The PDK used here is ASAP7 with modified .lib files: the timing, capacitance and power values were changed, while the .lef, .gds and wire RC files are unchanged. All results below are for the modified .lib, and differ from what the original PDK gives.

<file path="src/rtl/sram_access_pkg.sv">
// Shared bundle definitions for the SRAM access port and the arbiter's outstanding-request tag.
package sram_access_pkg;

    localparam int ID_W   = 4;
    localparam int BE_W   = 8;
    localparam int ADDR_W = 32;
    localparam int DATA_W = 64;

    typedef struct packed {
        logic              valid;
        logic [ID_W-1:0]   id;
        logic              read_not_write;
        logic [BE_W-1:0]   byte_enable;
        logic [ADDR_W-1:0] address;
        logic [DATA_W-1:0] write_data;
    } t_sram_access_req;

    typedef struct packed {
        logic              ack;
        logic              valid;
        logic [ID_W-1:0]   id;
        logic [DATA_W-1:0] data;
    } t_sram_access_resp;

    typedef struct packed {
        logic            owner;
        logic [ID_W-1:0] id;
    } t_arb_tag;

    localparam t_sram_access_req REQ_RESET = '{
        valid:          1'b0,
        id:             '0,
        read_not_write: 1'b0,
        byte_enable:    8'hf,
        address:        '0,
        write_data:     '0
    };

endpackage

</file>
<file path="src/rtl/sram_arb_tag_fifo.sv">
// Tag FIFO of granted-but-unanswered requests; pointers carry one extra wrap bit so
// full and empty are distinguishable without a separate counter.
module sram_arb_tag_fifo
    import sram_access_pkg::*;
#(
    parameter int DEPTH = 4
) (
    input  logic     clk,
    input  logic     clk__enable,
    input  logic     reset_n,
    input  logic     push,
    input  t_arb_tag push_tag,
    input  logic     pop,
    output t_arb_tag head,
    output logic     full,
    output logic     empty
);

    localparam int AW = $clog2(DEPTH);
    localparam logic [AW:0] PTR_ONE = {{AW{1'b0}}, 1'b1};

    logic [AW:0] wr_ptr;
    logic [AW:0] rd_ptr;
    t_arb_tag    mem [DEPTH];

    always_ff @(posedge clk or negedge reset_n) begin
        if (!reset_n) begin
            wr_ptr <= '0;
            rd_ptr <= '0;
        end else if (clk__enable) begin
            if (push) wr_ptr <= wr_ptr + PTR_ONE;
            if (pop)  rd_ptr <= rd_ptr + PTR_ONE;
        end
    end

    always_ff @(posedge clk) begin
        if (clk__enable && push) mem[wr_ptr[AW-1:0]] <= push_tag;
    end

    assign head  = mem[rd_ptr[AW-1:0]];
    assign empty = (wr_ptr == rd_ptr);
    assign full  = (wr_ptr[AW] != rd_ptr[AW]) && (wr_ptr[AW-1:0] == rd_ptr[AW-1:0]);

endmodule

</file>
<file path="src/rtl/sram_access_arbiter.sv">
// Two-requester arbiter onto one registered SRAM access port with in-order response routing.
// Build option SRAM_ARB_FIXED_PRIORITY_EN: requester 0 always wins contention (default round-robin).
module sram_access_arbiter
    import sram_access_pkg::*;
#(
    parameter int OUTSTANDING_DEPTH = 4
) (
    input  logic              clk,
    input  logic              clk__enable,
    input  logic              reset_n,

    input  logic              req0_sram_access_req__valid,
    input  logic [ID_W-1:0]   req0_sram_access_req__id,
    input  logic              req0_sram_access_req__read_not_write,
    input  logic [BE_W-1:0]   req0_sram_access_req__byte_enable,
    input  logic [ADDR_W-1:0] req0_sram_access_req__address,
    input  logic [DATA_W-1:0] req0_sram_access_req__write_data,
    output logic              req0_sram_access_resp__ack,
    output logic              req0_sram_access_resp__valid,
    output logic [ID_W-1:0]   req0_sram_access_resp__id,
    output logic [DATA_W-1:0] req0_sram_access_resp__data,

    input  logic              req1_sram_access_req__valid,
    input  logic [ID_W-1:0]   req1_sram_access_req__id,
    input  logic              req1_sram_access_req__read_not_write,
    input  logic [BE_W-1:0]   req1_sram_access_req__byte_enable,
    input  logic [ADDR_W-1:0] req1_sram_access_req__address,
    input  logic [DATA_W-1:0] req1_sram_access_req__write_data,
    output logic              req1_sram_access_resp__ack,
    output logic              req1_sram_access_resp__valid,
    output logic [ID_W-1:0]   req1_sram_access_resp__id,
    output logic [DATA_W-1:0] req1_sram_access_resp__data,

    output logic              sram_access_req__valid,
    output logic [ID_W-1:0]   sram_access_req__id,
    output logic              sram_access_req__read_not_write,
    output logic [BE_W-1:0]   sram_access_req__byte_enable,
    output logic [ADDR_W-1:0] sram_access_req__address,
    output logic [DATA_W-1:0] sram_access_req__write_data,

    input  logic              sram_access_resp__ack,
    input  logic              sram_access_resp__valid,
    input  logic [ID_W-1:0]   sram_access_resp__id,
    input  logic [DATA_W-1:0] sram_access_resp__data,

    output logic              resp_orphan_err
);

    t_sram_access_req up_req [2];
    t_sram_access_req down_q;
    t_arb_tag         push_tag;
    t_arb_tag         head;

    logic        last_grant;
    logic        winner;
    logic        grant;
    logic        pop;
    logic        slot_free;
    logic        can_grant;
    logic        fifo_full;
    logic        fifo_empty;
    logic        orphan_q;
    logic [1:0]  resp_valid_q;
    logic [ID_W-1:0]   resp_id_q   [2];
    logic [DATA_W-1:0] resp_data_q [2];

    // Downstream ids encode only the owner; the upstream id travels in the tag FIFO.
    logic unused_resp_id;
    assign unused_resp_id = ^sram_access_resp__id;

    assign up_req[0] = {req0_sram_access_req__valid, req0_sram_access_req__id,
                        req0_sram_access_req__read_not_write, req0_sram_access_req__byte_enable,
                        req0_sram_access_req__address, req0_sram_access_req__write_data};
    assign up_req[1] = {req1_sram_access_req__valid, req1_sram_access_req__id,
                        req1_sram_access_req__read_not_write, req1_sram_access_req__byte_enable,
                        req1_sram_access_req__address, req1_sram_access_req__write_data};

    always_comb begin
        slot_free = !down_q.valid || sram_access_resp__ack;
        pop       = sram_access_resp__valid && !fifo_empty;
        // A same-cycle pop frees a FIFO entry, so a full FIFO does not block the grant.
        can_grant = reset_n && clk__enable && slot_free && (!fifo_full || pop);
        winner    = 1'b0;
`ifdef SRAM_ARB_FIXED_PRIORITY_EN
        winner = !up_req[0].valid;
`else
        if (up_req[0].valid && up_req[1].valid) winner = !last_grant;
        else                                    winner = up_req[1].valid;
`endif
        grant    = can_grant && (up_req[0].valid || up_req[1].valid);
        push_tag = {winner, up_req[winner].id};
    end

`ifdef SRAM_ARB_FIXED_PRIORITY_EN
    logic unused_last_grant;
    assign unused_last_grant = last_grant;
`endif

    assign req0_sram_access_resp__ack = grant && !winner;
    assign req1_sram_access_resp__ack = grant && winner;

    always_ff @(posedge clk or negedge reset_n) begin
        if (!reset_n) begin
            down_q         <= REQ_RESET;
            last_grant     <= 1'b1;
            resp_valid_q   <= 2'b00;
            resp_id_q[0]   <= '0;
            resp_id_q[1]   <= '0;
            resp_data_q[0] <= '0;
            resp_data_q[1] <= '0;
            orphan_q       <= 1'b0;
        end else if (clk__enable) begin
            if (grant) begin
                down_q       <= up_req[winner];
                down_q.valid <= 1'b1;
                down_q.id    <= {{(ID_W-1){1'b0}}, winner};
                last_grant   <= winner;
            end else if (sram_access_resp__ack) begin
                down_q.valid <= 1'b0;
            end

            resp_valid_q <= 2'b00;
            if (pop) begin
                resp_valid_q[head.owner] <= 1'b1;
                resp_id_q[head.owner]    <= head.id;
                resp_data_q[head.owner]  <= sram_access_resp__data;
            end
            if (sram_access_resp__valid && fifo_empty) orphan_q <= 1'b1;
        end
    end

    sram_arb_tag_fifo #(
        .DEPTH (OUTSTANDING_DEPTH)
    ) u_tag_fifo (
        .clk         (clk),
        .clk__enable (clk__enable),
        .reset_n     (reset_n),
        .push        (grant),
        .push_tag    (push_tag),
        .pop         (pop),
        .head        (head),
        .full        (fifo_full),
        .empty       (fifo_empty)
    );

    assign sram_access_req__valid          = down_q.valid;
    assign sram_access_req__id             = down_q.id;
    assign sram_access_req__read_not_write = down_q.read_not_write;
    assign sram_access_req__byte_enable    = down_q.byte_enable;
    assign sram_access_req__address        = down_q.address;
    assign sram_access_req__write_data     = down_q.write_data;

    assign req0_sram_access_resp__valid = resp_valid_q[0];
    assign req0_sram_access_resp__id    = resp_id_q[0];
    assign req0_sram_access_resp__data  = resp_data_q[0];
    assign req1_sram_access_resp__valid = resp_valid_q[1];
    assign req1_sram_access_resp__id    = resp_id_q[1];
    assign req1_sram_access_resp__data  = resp_data_q[1];

    assign resp_orphan_err = orphan_q;

endmodule
</file>
<file path="config.mk">
export PLATFORM = asap7
export DESIGN_NAME = sram_access_arbiter
export DESIGN_NICKNAME = d
export VERILOG_FILES = /design/src/rtl/sram_access_pkg.sv /design/src/rtl/sram_arb_tag_fifo.sv /design/src/rtl/sram_access_arbiter.sv
export SDC_FILE = /design/constraint.sdc
export NUM_CORES = 1
export LEC_CHECK = 0
export ABC_AREA = 1
export BC_NLDM_LIB_FILES = /design/modified/asap7sc7p5t_AO_RVT_FF_nldm_211120.lib /design/modified/asap7sc7p5t_INVBUF_RVT_FF_nldm_220122.lib /design/modified/asap7sc7p5t_OA_RVT_FF_nldm_211120.lib /design/modified/asap7sc7p5t_SIMPLE_RVT_FF_nldm_211120.lib /design/modified/asap7sc7p5t_SEQ_RVT_FF_nldm_220123.lib
export BUFFER_PORTS_ARGS = -buffer_cell BUFx2_ASAP7_75t_R
export CAP_MARGIN = 30
export CORE_MARGIN = 2
export CORE_UTILIZATION = 49
export CORNER = BC
export DETAILED_ROUTE_END_ITERATION = 10
export PLACE_DENSITY = 0.85
export SLEW_MARGIN = 20
export SYNTH_ARGS = -nofsm -noshare
export SYNTH_HDL_FRONTEND = slang
export SYNTH_SLANG_ARGS = --single-unit
</file>
<file path="constraint.sdc">
# times in ps, capacitances in fF
create_clock -name clk -period 180 [get_ports clk]
set_clock_uncertainty 10 [all_clocks]
set_input_delay 18 -clock clk [delete_from_list [all_inputs] [get_ports clk]]
set_output_delay 18 -clock clk [all_outputs]
set_load 3 [all_outputs]
</file>
<file path="asap7_excerpts/config.mk">
# Some lines of asap7/config.mk
# A value set with ?= is a default, which the design's own settings replace.
export DONT_USE_CELLS          = *x1p*_ASAP7* *xp*_ASAP7*
export DONT_USE_CELLS          += SDF* ICG*
export PLACE_DENSITY ?= 0.60
export MIN_ROUTING_LAYER       ?= M2
export MIN_CLK_ROUTING_LAYER   ?= M4
export MAX_ROUTING_LAYER       ?= M7
</file>
<file path="asap7_excerpts/tech.lef">
# Some lines of asap7/lef/asap7_tech_1x_201209.lef
LAYER M1
  TYPE ROUTING ;
  DIRECTION VERTICAL ;
  PITCH 0.036 ;
  WIDTH 0.018 ;
END M1
LAYER M2
  TYPE ROUTING ;
  DIRECTION HORIZONTAL ;
  WIDTH 0.018 ;
  PITCH 0.045 0.036 ;
END M2
LAYER M3
  TYPE ROUTING ;
  DIRECTION VERTICAL ;
  PITCH 0.036 ;
  WIDTH 0.018 ;
END M3
LAYER M4
  TYPE ROUTING ;
  DIRECTION HORIZONTAL ;
  PITCH 0.048 ;
  WIDTH 0.024 ;
END M4
LAYER M5
  TYPE ROUTING ;
  DIRECTION VERTICAL ;
  PITCH 0.048 ;
  WIDTH 0.024 ;
END M5
LAYER M6
  TYPE ROUTING ;
  DIRECTION HORIZONTAL ;
  PITCH 0.064 ;
  WIDTH 0.032 ;
END M6
LAYER M7
  TYPE ROUTING ;
  DIRECTION VERTICAL ;
  PITCH 0.064 ;
  WIDTH 0.032 ;
  TYPE ROUTING ;
  DIRECTION VERTICAL ;
END M7
# Some lines of asap7/lef/asap7sc7p5t_28_R_1x_220121a.lef
SITE asap7sc7p5t
  CLASS CORE ;
  SIZE 0.054 BY 0.270 ;
END asap7sc7p5t
</file>
<file path="asap7_excerpts/setRC.tcl">
# Some lines of asap7/setRC.tcl
# kohm/um and fF/um, for estimates until the routed wires are extracted.
set_layer_rc -layer M2 -resistance 4.62311E-02 -capacitance 1.84542E-01
set_layer_rc -layer M3 -resistance 3.63251E-02 -capacitance 1.53955E-01
set_layer_rc -layer M4 -resistance 2.03083E-02 -capacitance 1.89434E-01
set_layer_rc -layer M5 -resistance 1.93005E-02 -capacitance 1.71593E-01
set_layer_rc -layer M6 -resistance 1.18619E-02 -capacitance 1.76146E-01
set_layer_rc -layer M7 -resistance 1.25311E-02 -capacitance 1.47030E-01
set_wire_rc -signal -resistance 3.23151E-02 -capacitance 1.73323E-01
set_wire_rc -clock -resistance 5.13971E-02 -capacitance 1.44549E-01
</file>
<file path="asap7_excerpts/modified/cells.lib">
/* modified .lib (not the original values) */
/* An excerpt, not the whole library; the values are the modified ones that the flow read. It holds,
   for a selection of cell families, the type with the most total area after synthesis of run 1. It
   also covers part of the worst setup path after layout of run 1. Delay tables are given for some
   arcs of that path, cut to the rows and columns near its slews and loads. The other tables are
   samples, cut to their first index points. Units and nominal conditions, the same in each file,
   are given once. Everything else is left out. */
/* /design/modified/asap7sc7p5t_AO_RVT_FF_nldm_211120.lib (modified) */
library (asap7sc7p5t_AO_RVT_FF_nldm_211120) {
  delay_model : table_lookup;
  capacitive_load_unit (1,ff);
  leakage_power_unit : "1pW";
  time_unit : "1ps";
  voltage_unit : "1V";
  input_threshold_pct_fall : 50;
  input_threshold_pct_rise : 50;
  nom_voltage : 0.77;
  output_threshold_pct_fall : 50;
  output_threshold_pct_rise : 50;
  slew_lower_threshold_pct_fall : 10;
  slew_lower_threshold_pct_rise : 10;
  slew_upper_threshold_pct_fall : 90;
  slew_upper_threshold_pct_rise : 90;
  lu_table_template (delay_template_7x7_x1) {
    variable_1 : input_net_transition;
    variable_2 : total_output_net_capacitance;
  }
  power_lut_template (power_template_7x7_x1) {
    variable_1 : input_transition_time;
    variable_2 : total_output_net_capacitance;
  }
  cell (AOI21x1_ASAP7_75t_R) {
    area : 0.11664;
    leakage_power () {
      value : 35.5487;
    }
    pin (Y) {
      direction : output;
      function : "(!A1 * !B) + (!A2 * !B)";
      timing () {
        related_pin : "A1";
        timing_sense : negative_unate;
        timing_type : combinational;
        cell_rise (delay_template_7x7_x1) {
          index_1 ("10, 20");
          index_2 ("1.44, 2.88");
          values ( \
            "7.95443, 10.9774", \
            "9.39255, 12.7418" \
          );
        }
      }
      internal_power () {
        related_pin : "B";
        when : "(!A1 * !A2)";
        rise_power (power_template_7x7_x1) {
          index_1 ("5, 10");
          index_2 ("0.36, 0.72, 1.44");
          values ( \
            "0.360528, 0.365836, 0.371353", \
            "0.354461, 0.357406, 0.3626" \
          );
        }
      }
    }
    pin (A1) {
      direction : input;
      capacitance : 1.45055;
      rise_capacitance : 1.43124;
      fall_capacitance : 1.45055;
    }
    pin (A2) {
      direction : input;
      capacitance : 1.27503;
      rise_capacitance : 1.27394;
      fall_capacitance : 1.27503;
    }
    pin (B) {
      direction : input;
      capacitance : 1.4527;
      rise_capacitance : 1.4527;
      fall_capacitance : 1.44978;
    }
  }
}
/* /design/modified/asap7sc7p5t_INVBUF_RVT_FF_nldm_220122.lib (modified) */
library (asap7sc7p5t_INVBUF_RVT_FF_nldm_211120) {
  lu_table_template (delay_template_7x7_x1) {
    variable_1 : input_net_transition;
    variable_2 : total_output_net_capacitance;
  }
  cell (BUFx12f_ASAP7_75t_R) {
    area : 0.26244;
    leakage_power () {
      value : 417.488;
    }
    pin (Y) {
      direction : output;
      function : "A";
    }
    pin (A) {
      direction : input;
      capacitance : 2.31556;
      rise_capacitance : 2.31556;
      fall_capacitance : 2.31125;
    }
  }
  cell (BUFx6f_ASAP7_75t_R) {
    area : 0.1458;
    pin (Y) {
      direction : output;
      function : "A";
      timing () {
        related_pin : "A";
        timing_sense : positive_unate;
        timing_type : combinational;
        cell_fall (delay_template_7x7_x1) {
          index_1 ("5, 10, 20");
          index_2 ("5.76, 11.52, 23.04");
          values ( \
            "12.7613, 15.3924, 20.0598", \
            "14.3847, 17.0352, 21.6932", \
            "17.3613, 19.9632, 24.6186" \
          );
        }
      }
    }
    pin (A) {
      direction : input;
      capacitance : 1.18651;
      rise_capacitance : 1.18651;
      fall_capacitance : 1.18336;
    }
  }
  cell (INVx1_ASAP7_75t_R) {
    area : 0.04374;
    leakage_power () {
      value : 20.5482;
    }
    pin (Y) {
      direction : output;
      function : "!A";
    }
    pin (A) {
      direction : input;
      capacitance : 0.717902;
      rise_capacitance : 0.717862;
      fall_capacitance : 0.717902;
    }
  }
  cell (INVx6_ASAP7_75t_R) {
    area : 0.11664;
    pin (Y) {
      direction : output;
      function : "!A";
      timing () {
        related_pin : "A";
        timing_sense : negative_unate;
        timing_type : combinational;
        cell_rise (delay_template_7x7_x1) {
          index_1 ("5, 10, 20");
          index_2 ("5.76, 11.52");
          values ( \
            "5.37604, 7.86278", \
            "6.83403, 9.38891", \
            "8.91364, 12.2915" \
          );
        }
      }
    }
    pin (A) {
      direction : input;
      capacitance : 4.05986;
      rise_capacitance : 4.05986;
      fall_capacitance : 4.05746;
    }
  }
}
/* /design/modified/asap7sc7p5t_OA_RVT_FF_nldm_211120.lib (modified) */
library (asap7sc7p5t_OA_RVT_FF_nldm_211120) {
  lu_table_template (delay_template_7x7_x1) {
    variable_1 : input_net_transition;
    variable_2 : total_output_net_capacitance;
  }
  cell (OAI21x1_ASAP7_75t_R) {
    area : 0.11664;
    leakage_power () {
      value : 55.8605;
    }
    pin (Y) {
      direction : output;
      function : "(!A1 * !A2) + (!B)";
      timing () {
        related_pin : "A1";
        timing_sense : negative_unate;
        timing_type : combinational;
        cell_rise (delay_template_7x7_x1) {
          index_1 ("5, 10, 20");
          index_2 ("0.72, 1.44");
          values ( \
            "6.86169, 8.58604", \
            "8.21657, 9.91386", \
            "10.4777, 12.5771" \
          );
        }
      }
    }
    pin (A1) {
      direction : input;
      capacitance : 1.23921;
      rise_capacitance : 1.23921;
      fall_capacitance : 1.22492;
    }
    pin (A2) {
      direction : input;
      capacitance : 1.07892;
      rise_capacitance : 1.07761;
      fall_capacitance : 1.07892;
    }
    pin (B) {
      direction : input;
      capacitance : 1.37889;
      rise_capacitance : 1.37827;
      fall_capacitance : 1.37889;
    }
  }
}
/* /design/modified/asap7sc7p5t_SIMPLE_RVT_FF_nldm_211120.lib (modified) */
library (asap7sc7p5t_SIMPLE_RVT_FF_nldm_250407) {
  lu_table_template (delay_template_7x7) {
    variable_1 : input_net_transition;
    variable_2 : total_output_net_capacitance;
  }
  power_lut_template (power_template_7x7) {
    variable_1 : input_transition_time;
    variable_2 : total_output_net_capacitance;
  }
  cell (AND2x2_ASAP7_75t_R) {
    area : 0.08748;
    cell_leakage_power : 53.9198;
    leakage_power () {
      value : 53.9198;
    }
    pin (Y) {
      direction : output;
      function : "(A * B)";
    }
    pin (A) {
      direction : input;
      capacitance : 0.667322;
      rise_capacitance : 0.667322;
      fall_capacitance : 0.653998;
    }
    pin (B) {
      direction : input;
      capacitance : 0.680873;
      rise_capacitance : 0.679844;
      fall_capacitance : 0.680873;
    }
  }
  cell (AND2x4_ASAP7_75t_R) {
    area : 0.1458;
    pin (Y) {
      direction : output;
      function : "(A * B)";
      timing () {
        related_pin : "A";
        timing_sense : positive_unate;
        timing_type : combinational;
        cell_rise (delay_template_7x7) {
          index_1 ("10, 20");
          index_2 ("2.88, 5.76");
          values ( \
            "19.3713, 22.57", \
            "21.5493, 24.7668" \
          );
        }
      }
    }
    pin (A) {
      direction : input;
      capacitance : 1.33138;
      rise_capacitance : 1.33138;
      fall_capacitance : 1.3047;
    }
    pin (B) {
      direction : input;
      capacitance : 1.28301;
      rise_capacitance : 1.28074;
      fall_capacitance : 1.28301;
    }
  }
  cell (NAND2x1_ASAP7_75t_R) {
    area : 0.08748;
    cell_leakage_power : 38.7021;
    leakage_power () {
      value : 38.7021;
    }
    pin (Y) {
      direction : output;
      function : "(!A) + (!B)";
      timing () {
        related_pin : "A";
        timing_sense : negative_unate;
        timing_type : combinational;
        cell_rise (delay_template_7x7) {
          index_1 ("5, 10");
          index_2 ("0.72, 1.44");
          values ( \
            "7.83249, 9.85477", \
            "9.48792, 11.5223" \
          );
        }
      }
    }
    pin (A) {
      direction : input;
      capacitance : 1.14372;
      rise_capacitance : 1.14372;
      fall_capacitance : 1.10803;
    }
    pin (B) {
      direction : input;
      capacitance : 1.14538;
      rise_capacitance : 1.14368;
      fall_capacitance : 1.14538;
    }
  }
  cell (NOR2x1_ASAP7_75t_R) {
    area : 0.08748;
    cell_leakage_power : 25.6888;
    leakage_power () {
      value : 25.6888;
    }
    pin (Y) {
      direction : output;
      function : "(!A * !B)";
      timing () {
        related_pin : "B";
        timing_sense : negative_unate;
        timing_type : combinational;
        cell_rise (delay_template_7x7) {
          index_1 ("5, 10");
          index_2 ("1.44, 2.88, 5.76");
          values ( \
            "7.14184, 10.5481, 17.2338", \
            "8.48709, 11.9211, 18.6319" \
          );
        }
      }
      internal_power () {
        related_pin : "B";
        rise_power (power_template_7x7) {
          index_1 ("5, 10, 20");
          index_2 ("0.72, 1.44");
          values ( \
            "0.839199, 0.858593", \
            "0.817636, 0.83372", \
            "0.813826, 0.821987" \
          );
        }
      }
    }
    pin (A) {
      direction : input;
      capacitance : 0.969602;
      rise_capacitance : 0.936948;
      fall_capacitance : 0.969602;
    }
    pin (B) {
      direction : input;
      capacitance : 0.982729;
      rise_capacitance : 0.982729;
      fall_capacitance : 0.980985;
    }
  }
  cell (TIEHIx1_ASAP7_75t_R) {
    area : 0.04374;
    cell_leakage_power : 0.665931;
    leakage_power () {
      value : 0.665931;
    }
    pin (H) {
      direction : output;
      function : "1";
    }
  }
  cell (XOR2x2_ASAP7_75t_R) {
    area : 0.16038;
    cell_leakage_power : 102.518;
    leakage_power () {
      value : 102.518;
    }
    pin (Y) {
      direction : output;
      function : "(A * !B) + (!A * B)";
      timing () {
        related_pin : "A";
        timing_sense : non_unate;
        timing_type : combinational;
        cell_rise (delay_template_7x7) {
          index_1 ("5, 10");
          index_2 ("1.44, 2.88, 5.76");
          values ( \
            "29.5733, 32.8831, 38.5173", \
            "31.4519, 34.7669, 40.4" \
          );
        }
      }
    }
    pin (A) {
      direction : input;
      capacitance : 0.886285;
      rise_capacitance : 0.81766;
      fall_capacitance : 0.886285;
    }
    pin (B) {
      direction : input;
      capacitance : 0.962749;
      rise_capacitance : 0.962749;
      fall_capacitance : 0.956928;
    }
  }
}
/* /design/modified/asap7sc7p5t_SEQ_RVT_FF_nldm_220123.lib (modified) */
library (asap7sc7p5t_SEQ_RVT_FF_nldm_220123) {
  lu_table_template (delay_template_7x7) {
    variable_1 : input_net_transition;
    variable_2 : total_output_net_capacitance;
  }
  power_lut_template (passive_power_template_7x1) {
    variable_1 : input_transition_time;
  }
  cell (DFFASRHQNx1_ASAP7_75t_R) {
    area : 0.37908;
    leakage_power () {
      value : 104.869;
    }
    pin (QN) {
      direction : output;
      function : "IQN";
      timing () {
        related_pin : "CLK";
        timing_sense : non_unate;
        timing_type : rising_edge;
        cell_fall (delay_template_7x7) {
          index_1 ("10, 20, 40");
          index_2 ("0.72, 1.44, 2.88");
          values ( \
            "33.1075, 36.5208, 42.0162", \
            "35.5454, 38.9533, 44.4562", \
            "39.156, 42.561, 48.0559" \
          );
        }
      }
    }
    pin (CLK) {
      direction : input;
      capacitance : 0.558499;
      rise_capacitance : 0.558499;
      fall_capacitance : 0.558283;
      internal_power () {
        when : "(!D * !RESETN * !SETN * !QN)";
        rise_power (passive_power_template_7x1) {
          index_1 ("5, 10, 20");
          values ( \
            "0.48168, 0.47471, 0.46796" \
          );
        }
      }
    }
    pin (D) {
      direction : input;
      capacitance : 0.692006;
      rise_capacitance : 0.692006;
      fall_capacitance : 0.688767;
    }
    pin (RESETN) {
      direction : input;
      capacitance : 0.891229;
      rise_capacitance : 0.891229;
      fall_capacitance : 0.888336;
    }
    pin (SETN) {
      direction : input;
      capacitance : 1.29255;
      rise_capacitance : 1.28994;
      fall_capacitance : 1.29255;
    }
    ff (IQN,IQNN) {
      clear : "!SETN";
      clocked_on : "CLK";
      next_state : "!D";
      preset : "!RESETN";
    }
  }
}
</file>
Results with the modified .lib:
Use of the excerpt's cells after synthesis of run 1
Cells by type: DFFASRHQNx1 (count 253, total area 95.907 um^2); NOR2x1 (count 283, total area 24.757 um^2); AOI21x1 (count 186, total area 21.695 um^2); INVx1 (count 385, total area 16.840 um^2); BUFx12f (count 20, total area 5.249 um^2); OAI21x1 (count 11, total area 1.283 um^2); BUFx6f (count 6, total area 0.875 um^2); XOR2x2 (count 3, total area 0.481 um^2); AND2x2 (count 5, total area 0.437 um^2); NAND2x1 (count 5, total area 0.437 um^2); TIEHIx1 (count 1, total area 0.044 um^2); other types (19) (count 580, total area 71.588 um^2); total (count 1738, total area 239.593 um^2).

Slew, load and delay along the final worst setup path of run 1
Loads are pin plus wire capacitance. Wire resistance can move a delay away from a plain table lookup.

Kind: reg2out. Clock arrival at the launching flip-flop: 63.1 ps.

Arc by arc: DFFASRHQNx1 (pins CLK -> QN, transitions rise -> fall, input wire delay 0.0 ps, input transition 15.7 ps, load 1.33 fF, cell delay 37.4 ps, arrival at the output 100.4 ps); BUFx6f (pins A -> Y, transitions fall -> fall, input wire delay 0.1 ps, input transition 16.0 ps, load 7.22 fF, cell delay 16.2 ps, arrival at the output 116.8 ps); INVx6 (pins A -> Y, transitions fall -> rise, input wire delay 1.4 ps, input transition 11.0 ps, load 2.62 fF, cell delay 5.6 ps, arrival at the output 123.7 ps); NOR2x2 (pins A -> Y, transitions rise -> fall, input wire delay 0.2 ps, input transition 5.5 ps, load 1.24 fF, cell delay 6.1 ps, arrival at the output 130.1 ps); NOR2x1 (pins B -> Y, transitions fall -> rise, input wire delay 0.1 ps, input transition 6.6 ps, load 1.89 fF, cell delay 8.6 ps, arrival at the output 138.8 ps); NOR2x2 (pins A -> Y, transitions rise -> fall, input wire delay 0.2 ps, input transition 13.9 ps, load 2.74 fF, cell delay 9.9 ps, arrival at the output 148.9 ps); AOI21x1 (pins A1 -> Y, transitions fall -> rise, input wire delay 0.5 ps, input transition 11.4 ps, load 1.93 fF, cell delay 9.2 ps, arrival at the output 158.5 ps); BUFx6f (pins A -> Y, transitions rise -> rise, input wire delay 0.1 ps, input transition 13.8 ps, load 8.20 fF, cell delay 15.3 ps, arrival at the output 173.9 ps); AND2x4 (pins A -> Y, transitions rise -> rise, input wire delay 1.7 ps, input transition 13.1 ps, load 1.80 fF, cell delay 18.8 ps, arrival at the output 194.4 ps); BUFx6f (pins A -> Y, transitions rise -> rise, input wire delay 0.4 ps, input transition 9.6 ps, load 4.56 fF, cell delay 12.7 ps, arrival at the output 207.4 ps).

Arrival: 208.4 ps. Data required time: 152.0 ps. Path slack: -56.4 ps.

Results with the modified .lib:
==> results of run 1 <==
cell usage after synthesis:
cell type / n
BUFx2: 52
AO31x2: 1
TIELOx1: 1
XOR2x1: 1
NOR2x2: 91
TIEHIx1: 1
NAND2x1: 5
DFFHQNx1: 20
INVx3: 1
BUFx6f: 6
INVx1: 385
NOR3x1: 136
AND2x2: 5
OAI22x1: 3
XNOR2x2: 1
BUFx3: 40
AO21x2: 80
INVx4: 2
NOR2x1: 283
BUFx12f: 20
OAI21x1: 11
DFFASRHQNx1: 253
AOI21x1: 186
AOI211x1: 4
INVx5: 1
BUFx4f: 2
AO21x1: 139
OA22x2: 1
AOI22x1: 4
XOR2x2: 3
routing by layer:
layer  routed length [um]  up-vias  GRT usage
M6                      9        6          0
M1                      -     8527          -
M5                    963       22     0.0465
M2                   2910    14177      0.299
M7                     13        -          0
M4                   2300      817     0.0777
M3                   5790     4103      0.326
timing repair:
item                                   CTS  global route
endpoints found under the hold margin  439           101
setup endpoints to repair              241           263
gates cloned                            33            17
pin swaps                               19            82
setup buffers                           24            39
gates resized for setup                176           299
hold buffers                           565           293
cells in the final DEF, fill, tap and decap left out, types with 2 or more instances in the layout:
cell         instances
AND2x2               4
AO21x1             138
AO21x2              81
AOI211x1             4
AOI21x1            186
AOI22x1              4
BUFx12f            111
BUFx16f             15
BUFx2             1391
BUFx3               74
BUFx4f              12
BUFx6f              62
BUFx8                4
DFFASRHQNx1        253
DFFHQNx1            20
INVx1              384
INVx2                4
INVx4                2
INVx5                3
NAND2x1              3
NAND2x2              2
NOR2x1             200
NOR2x2             174
NOR3x2             135
OAI21x1             11
OAI22x1              3
TIEHIx1            253
TIELOx1              3
XOR2x2               3
worst min-delay path, cell delays in order:
cell and delay, ps:
BUFx2 10, BUFx5 15, BUFx2 18, BUFx6f 29
final cells by class:
type                       count  area (um^2)
tie                          256         11.2
tap                          162         4.72
inverter                     389         17.2
clock buffer                  21         5.58
clock inverter                 7        0.773
fill                        1051         63.1
sequential                   273          102
timing repair buffer        1651          148
multi-input combinational    954          130
power breakdown:
part / switching (mW) / internal [mW] / total [mW]
Clock: 0.930 / 0.861 / 1.79
Sequential: 0.745 / 5.43 / 6.18
Combinational: 7.21 / 6.04 / 13.2
Total: 8.88 / 12.3 / 21.2
state kept, by name, indices dropped and copies added (netlist names), 4 cells and up:
signal	cells
req0_sram_access_resp__data	64
req1_sram_access_resp__data	64
req0_sram_access_resp__id	4
sram_access_req__address	32
u_tag_fifo.mem	20
req1_sram_access_resp__id	4
sram_access_req__write_data	64
sram_access_req__byte_enable	8
cell families (layout without fill, tap and decap cells):
kind of cell	count (synthesis)	after routing	share of synthesized area
other	2	256	0.000365
buffers and inverters	509	2068	0.129
AND/OR/NAND/NOR	520	520	0.253
flip-flops	273	273	0.425
AO/OA/AOI/OAI	429	429	0.189
XOR/XNOR	5	5	0.00341
how the worst max path moves through the flow:
stage	from	end	slack (ps)	cells past startpoint
floorplan	u_tag_fifo.rd_ptr[1]$_DFFE_PN0P_	u_tag_fifo.mem[2][0]$_DFFE_PP_	-5	10
global placement	u_tag_fifo.wr_ptr[0]$_DFFE_PN0P_	sram_access_req__write_data[8]$_DFFE_PN0P_	-9	8
detailed placement	u_tag_fifo.wr_ptr[0]$_DFFE_PN0P_	sram_access_req__write_data[25]$_DFFE_PN0P_	-11	8
CTS	u_tag_fifo.rd_ptr[1]$_DFFE_PN0P_	req0_sram_access_resp__ack	-52	9
global route	u_tag_fifo.wr_ptr[1]$_DFFE_PN0P_	req0_sram_access_resp__ack	-63	7
finish	u_tag_fifo.rd_ptr[1]$_DFFE_PN0P_	req0_sram_access_resp__ack	-56	9
==> metrics.txt, run 1 <==
status finished with violations; violated checks negative hold slack, negative setup slack; cell taking the most area after synthesis DFFASRHQNx1; Synth cell types 30; via count 27.7k; clock period minus worst slack 236 ps; Crit. End Element primary output; routability cong. 0.602; Wirelength per Cell 3.23 um; die height 26.1 um; Core ar. 482 um^2; RR Endpoint req0_sram_access_resp__data[40]$_DFFE_PN0P_; die area 682 um^2; placed cells 2722; Place WS -10.5 ps; Placed Area 302 um^2; DRC errors left 0; GRT Resource Usage Total 0.153; Port Buffer Count 536; area delta synth->final 74.8%; max-cap violations 0; buffers plus inverters on the worst setup path 4; TritonCTS clock tree built; sequential share of the synthesized area 0.425; Worst R2R Start u_tag_fifo.rd_ptr[1]$_DFFE_PN0P_; Seq cells post-synth 273; PwrDens 50700 nW/um^2; Worst Path Arrival 208 ps; cells after synthesis 1738; Die X 26.1 um; vias in the first global route 21.7k; final design utilization 0.869; Final Hold Viols 1; slowest stage delay, CP 37 ps; most frequent CP cell BUFx6f; Synth top area share 0.400; root buffer cell BUFx8; Slew Limit Fails 0; worst-margin pin slew 278 ps; maximum vdd drop 40400 uV; Clk Latency, worst-skew pair 65 ps; # rows 81; NumNets Final 3835; final wirelength 12.0 mm; Tcrit/Tclk final 1.31; Crit path max-delay family buffers and inverters; Hold WC Path Type input port to async pin; Detailed Place HPWL 5.18 mm; share of cells above drive strength 1 0.588; starting density of the core 0.497; Crit Path Category register to primary output; post-route cell area 419 um^2; clock transition at the registers of the reported paths 17 ps; H-tree Lvls 1; RSZ-0062 raised after global routing yes; Antenna Cells 0; Max-slew headroom 0.133; Final ANT Viol Nets 0; Overflow after GRT 0; warnings from Yosys 1; I/O pins 544; crit-path cells BUFx6f -> INVx6 -> NOR2x2 -> NOR2x1 -> NOR2x2 -> AOI21x1 -> BUFx6f -> AND2x4 -> BUFx6f; Post-Layout Cell Count 3713; final hold slack -0.161 ps; syn avg cell area 0.138 um^2; setup ws final -56.4 ps; vias per cell 7.45; mapped cell area 240 um^2; top post-synthesis cells by area DFFASRHQNx1 (40%), NOR2x1 (10%), NOR3x1 (9.1%); total power 21.2 mW; number of detailed-route iterations in the first pass 4; Clock Path Buffers 3; CP required 152 ps; Crit-path slowest cell DFFASRHQNx1; Pleak 153 nW; FF-to-FF path depth 10; setup tns final -6508 ps; first-pass GRT wire length 13.2 mm; 1st-iter DRT viols 695; largest net degree at the start of global routing 114; Num CTS Buffers 17; R2R setup slack -40 ps; crit start category register; Setup violations, final 261; Crit Path Max Fanout 6; Fmax 4.23 GHz; CTS sink cnt 273
Power figures use the tool's default switching activity.
==> inputs of run 2 (changes only) <==
- PLACE_DENSITY: 0.85 -> 0.86
- SKIP_LAST_GASP: not set -> 1
- SYNTH_HIERARCHICAL: not set -> 1
- SYNTH_MINIMUM_KEEP_SIZE: not set -> 0
Results with the modified .lib:
==> run 2 against run 1 <==
The run still ends with negative hold slack, negative setup slack unresolved. Clock-buffer cell count increased by 4. Utilization up 0.36 points. Global-route usage is 0.91 points higher. Final area decreased by 1.8%. Register-to-register slack worse by 30 ps. Area after synthesis down 2.1%. Fmax down 9.0%. Power down 9.8%. Clock power increased by 16%. Routed wire length is 4.6% higher. Sequential power increased by 4.2%. Largest power group unchanged.
==> metrics.txt, run 2 <==
status finished with violations; violated checks negative hold slack, negative setup slack; Clk Latency, worst-skew pair 65 ps (about the same); mapped cell area 235 um^2 (-2.1%); Crit Path Category register to primary output; Detail Route M3 WL 6.17 mm (+6.6%); 1st-iter DRT viols 587 (-16%); Placed Area 303 um^2 (+0.24%); Num CTS Buffers 17 (unchanged); number of detailed-route iterations in the first pass 4 (unchanged); warnings from Yosys 33 (+32); Worst Path Arrival 232 ps (+23 ps); M4 Routed Length 2.28 mm (-1.0%); Detailed Place HPWL 5.32 mm (+2.7%); CP required 152 ps (about the same); maximum vdd drop 35500 uV (-12%); Seq cells post-synth 273 (unchanged); starting density of the core 0.498 (+0.000558); worst-margin pin slew 193 ps (-84.8 ps); Wirelength per Cell 3.27 um (+1.3%); Core ar. 471 um^2 (-2.2%); most frequent cell after synthesis INVx1; most frequent cells in the layout BUFx2 (1603), INVx1 (448), AOI21x1 (265); Port Buffer Count 536 (unchanged); syn avg cell area 0.138 um^2 (+0.15%); die area 670 um^2 (-1.8%); routability cong. 0.602 (about the same); sequential share of the synthesized area 0.434 (+0.00908); root buffer cell BUFx8; Tcrit/Tclk final 1.44 (+0.130); via count 28.2k (+1.9%); commonest non-fill, non-tap cell in the layout BUFx2; GRT Resource Usage Total 0.162 (+0.00908); M2 wire length 2.94 mm (+0.75%); Fmax 3.85 GHz (-9.0%); final wirelength 12.6 mm (+4.6%); final design utilization 0.873 (+0.00364); first-pass GRT wire length 13.6 mm (+3.4%); vias per cell 7.35 (-1.4%); ys flop type DFFASRHQNx1; Clock Path Buffers 3 (unchanged); Hold WC Path Type input port to register; vias in the first global route 21.4k (-1.1%); share of cells above drive strength 1 0.578 (-0.00965); Crit Path Max Fanout 3 (-3); Synth top area share 0.409 (+0.00856); # rows 80 (-1.2%); Fillers 1065 (+1.3%); NumNets Final 3958 (+3.2%); Overflow after GRT 0 (unchanged); CTS sink cnt 273 (unchanged); TritonCTS clock tree built; max-cap violations 0 (unchanged); commonest cells in the netlist INVx1 (450), NOR2x1 (298), AOI21x1 (265); Place WS -35.3 ps (-24.8 ps); clock period minus worst slack 260 ps (+23.5 ps); H-tree Lvls 1 (unchanged); largest net degree at the start of global routing 83 (-27%); Die X 25.9 um (-0.89%); Crit. End Element primary output; clock transition at the registers of the reported paths 21 ps (+4 ps); DRC errors left 0 (unchanged); Final Hold Viols 1 (unchanged); area delta synth->final 75.3%; Slew Limit Fails 0 (unchanged); RSZ-0062 raised after global routing yes; cell taking the most area after synthesis DFFASRHQNx1; FFs w/ async S/R, synth 0.927 (unchanged); I/O pins 544 (unchanged); post-route cell area 411 um^2 (-1.8%); Antenna Cells 0 (unchanged); top post-synthesis cells by area DFFASRHQNx1 (41%), AOI21x1 (13%), NOR2x1 (11%); Final ANT Viol Nets 0 (unchanged); cells after synthesis 1699 (-2.2%); Synth cell types 24 (-20%); die height 25.9 um (-0.89%); Max-slew headroom 0.398 (+0.265); crit start category register; PwrDens 46500 nW/um^2 (-8.2%); final hold slack -0.833 ps (-0.672 ps); Pleak 155 nW (+1.6%); setup ws final -79.9 ps (-23.5 ps); Setup violations, final 275 (+5.4%)
-- run 2: final cells by class --
class / instances / area, um^2 / share of cell area
Multi-Input combinational cell: 848 / 113 / 0.274
Clock buffer: 25 / 7.12 / 0.0173
Tie cell: 256 / 11.2 / 0.0272
Timing Repair Buffer: 1811 / 153 / 0.372
Clock inverter: 5 / 0.700 / 0.00170
Tap cell: 160 / 4.67 / 0.0113
Sequential cell: 273 / 102 / 0.247
Inverter: 458 / 20.3 / 0.0494
-- run 2: cell families (layout without fill, tap and decap cells) --
family | count (synthesis) | in the layout | synth area share
buffers and inverters | 575 | 2299 | 0.125
AO/OA/AOI/OAI | 503 | 503 | 0.301
AND/OR/NAND/NOR | 342 | 342 | 0.138
flip-flops | 273 | 273 | 0.434
other | 3 | 256 | 0.000559
XOR/XNOR | 3 | 3 | 0.00205
-- run 2: timing repair --
item,CTS,global route
cloned,31,6
endpoints found under the setup margin,274,274
endpoints found under the hold margin,390,107
hold buffers,552,518
gates resized for setup,218,62
setup buffers,25,27
pin swaps,17,41
-- run 2: per-stage QoR --
step | TNS (ps) | cells | total power, mW
after floorplan | -7802 | 1952 | 12.7
after global placement | -7423 | 2663 | 14.6
after detailed placement | -8076 | 2663 | 14.7
after CTS | -10837 | 3299 | 17.9
after global routing | -14187 | 3836 | 19.3
final | -12536 | 3836 | 19.1
-- run 2: per-layer routing --
layer | global-route usage | up-vias | share of wire
M7 | 0 | - | 0.0015
M6 | 0 | 8 | 0.00072
M5 | 0.0568 | 20 | 0.090
M4 | 0.0803 | 911 | 0.18
M3 | 0.343 | 4163 | 0.49
M2 | 0.314 | 14246 | 0.23
M1 | - | 8831 | -
-- run 2: power by group --
part / total, mW / leakage, nW / switching [mW] / internal, mW
Combinational: 10.6 / 131 / 5.93 / 4.70
Clock: 2.07 / 5.93 / 0.960 / 1.11
Sequential: 6.44 / 18.2 / 0.793 / 5.65
-- run 2: critical path, cell delays in order (launching register included) --
cell         delay (ps)
DFFASRHQNx1          40
XOR2x2               39
NOR3x1               12
OAI21x1              15
BUFx6f               16
BUFx12f              13
NAND3x2               9
INVx2                 8
BUFx6f               13
-- run 2: path summary, 6_finish.rpt --
check	slack, ps	start	depth (start not counted)	endpoint
min in group asynchronous	12	reset_n	6	sram_access_req__write_data[26]$_DFFE_PN0P_
hold / removal	-0.8	req0_sram_access_req__write_data[29]	8	sram_access_req__write_data[29]$_DFFE_PN0P_
max in group asynchronous	22	reset_n	7	sram_access_req__byte_enable[3]$_DFFE_PN1P_
setup reg to reg	-70	u_tag_fifo/wr_ptr[1]$_DFFE_PN0P_	13	u_tag_fifo/wr_ptr[2]$_DFFE_PN0P_
setup / recovery	-80	u_tag_fifo/wr_ptr[1]$_DFFE_PN0P_	8	req1_sram_access_resp__ack
hold reg to reg	28	last_grant$_DFFE_PN1P_	1	last_grant$_DFFE_PN1P_
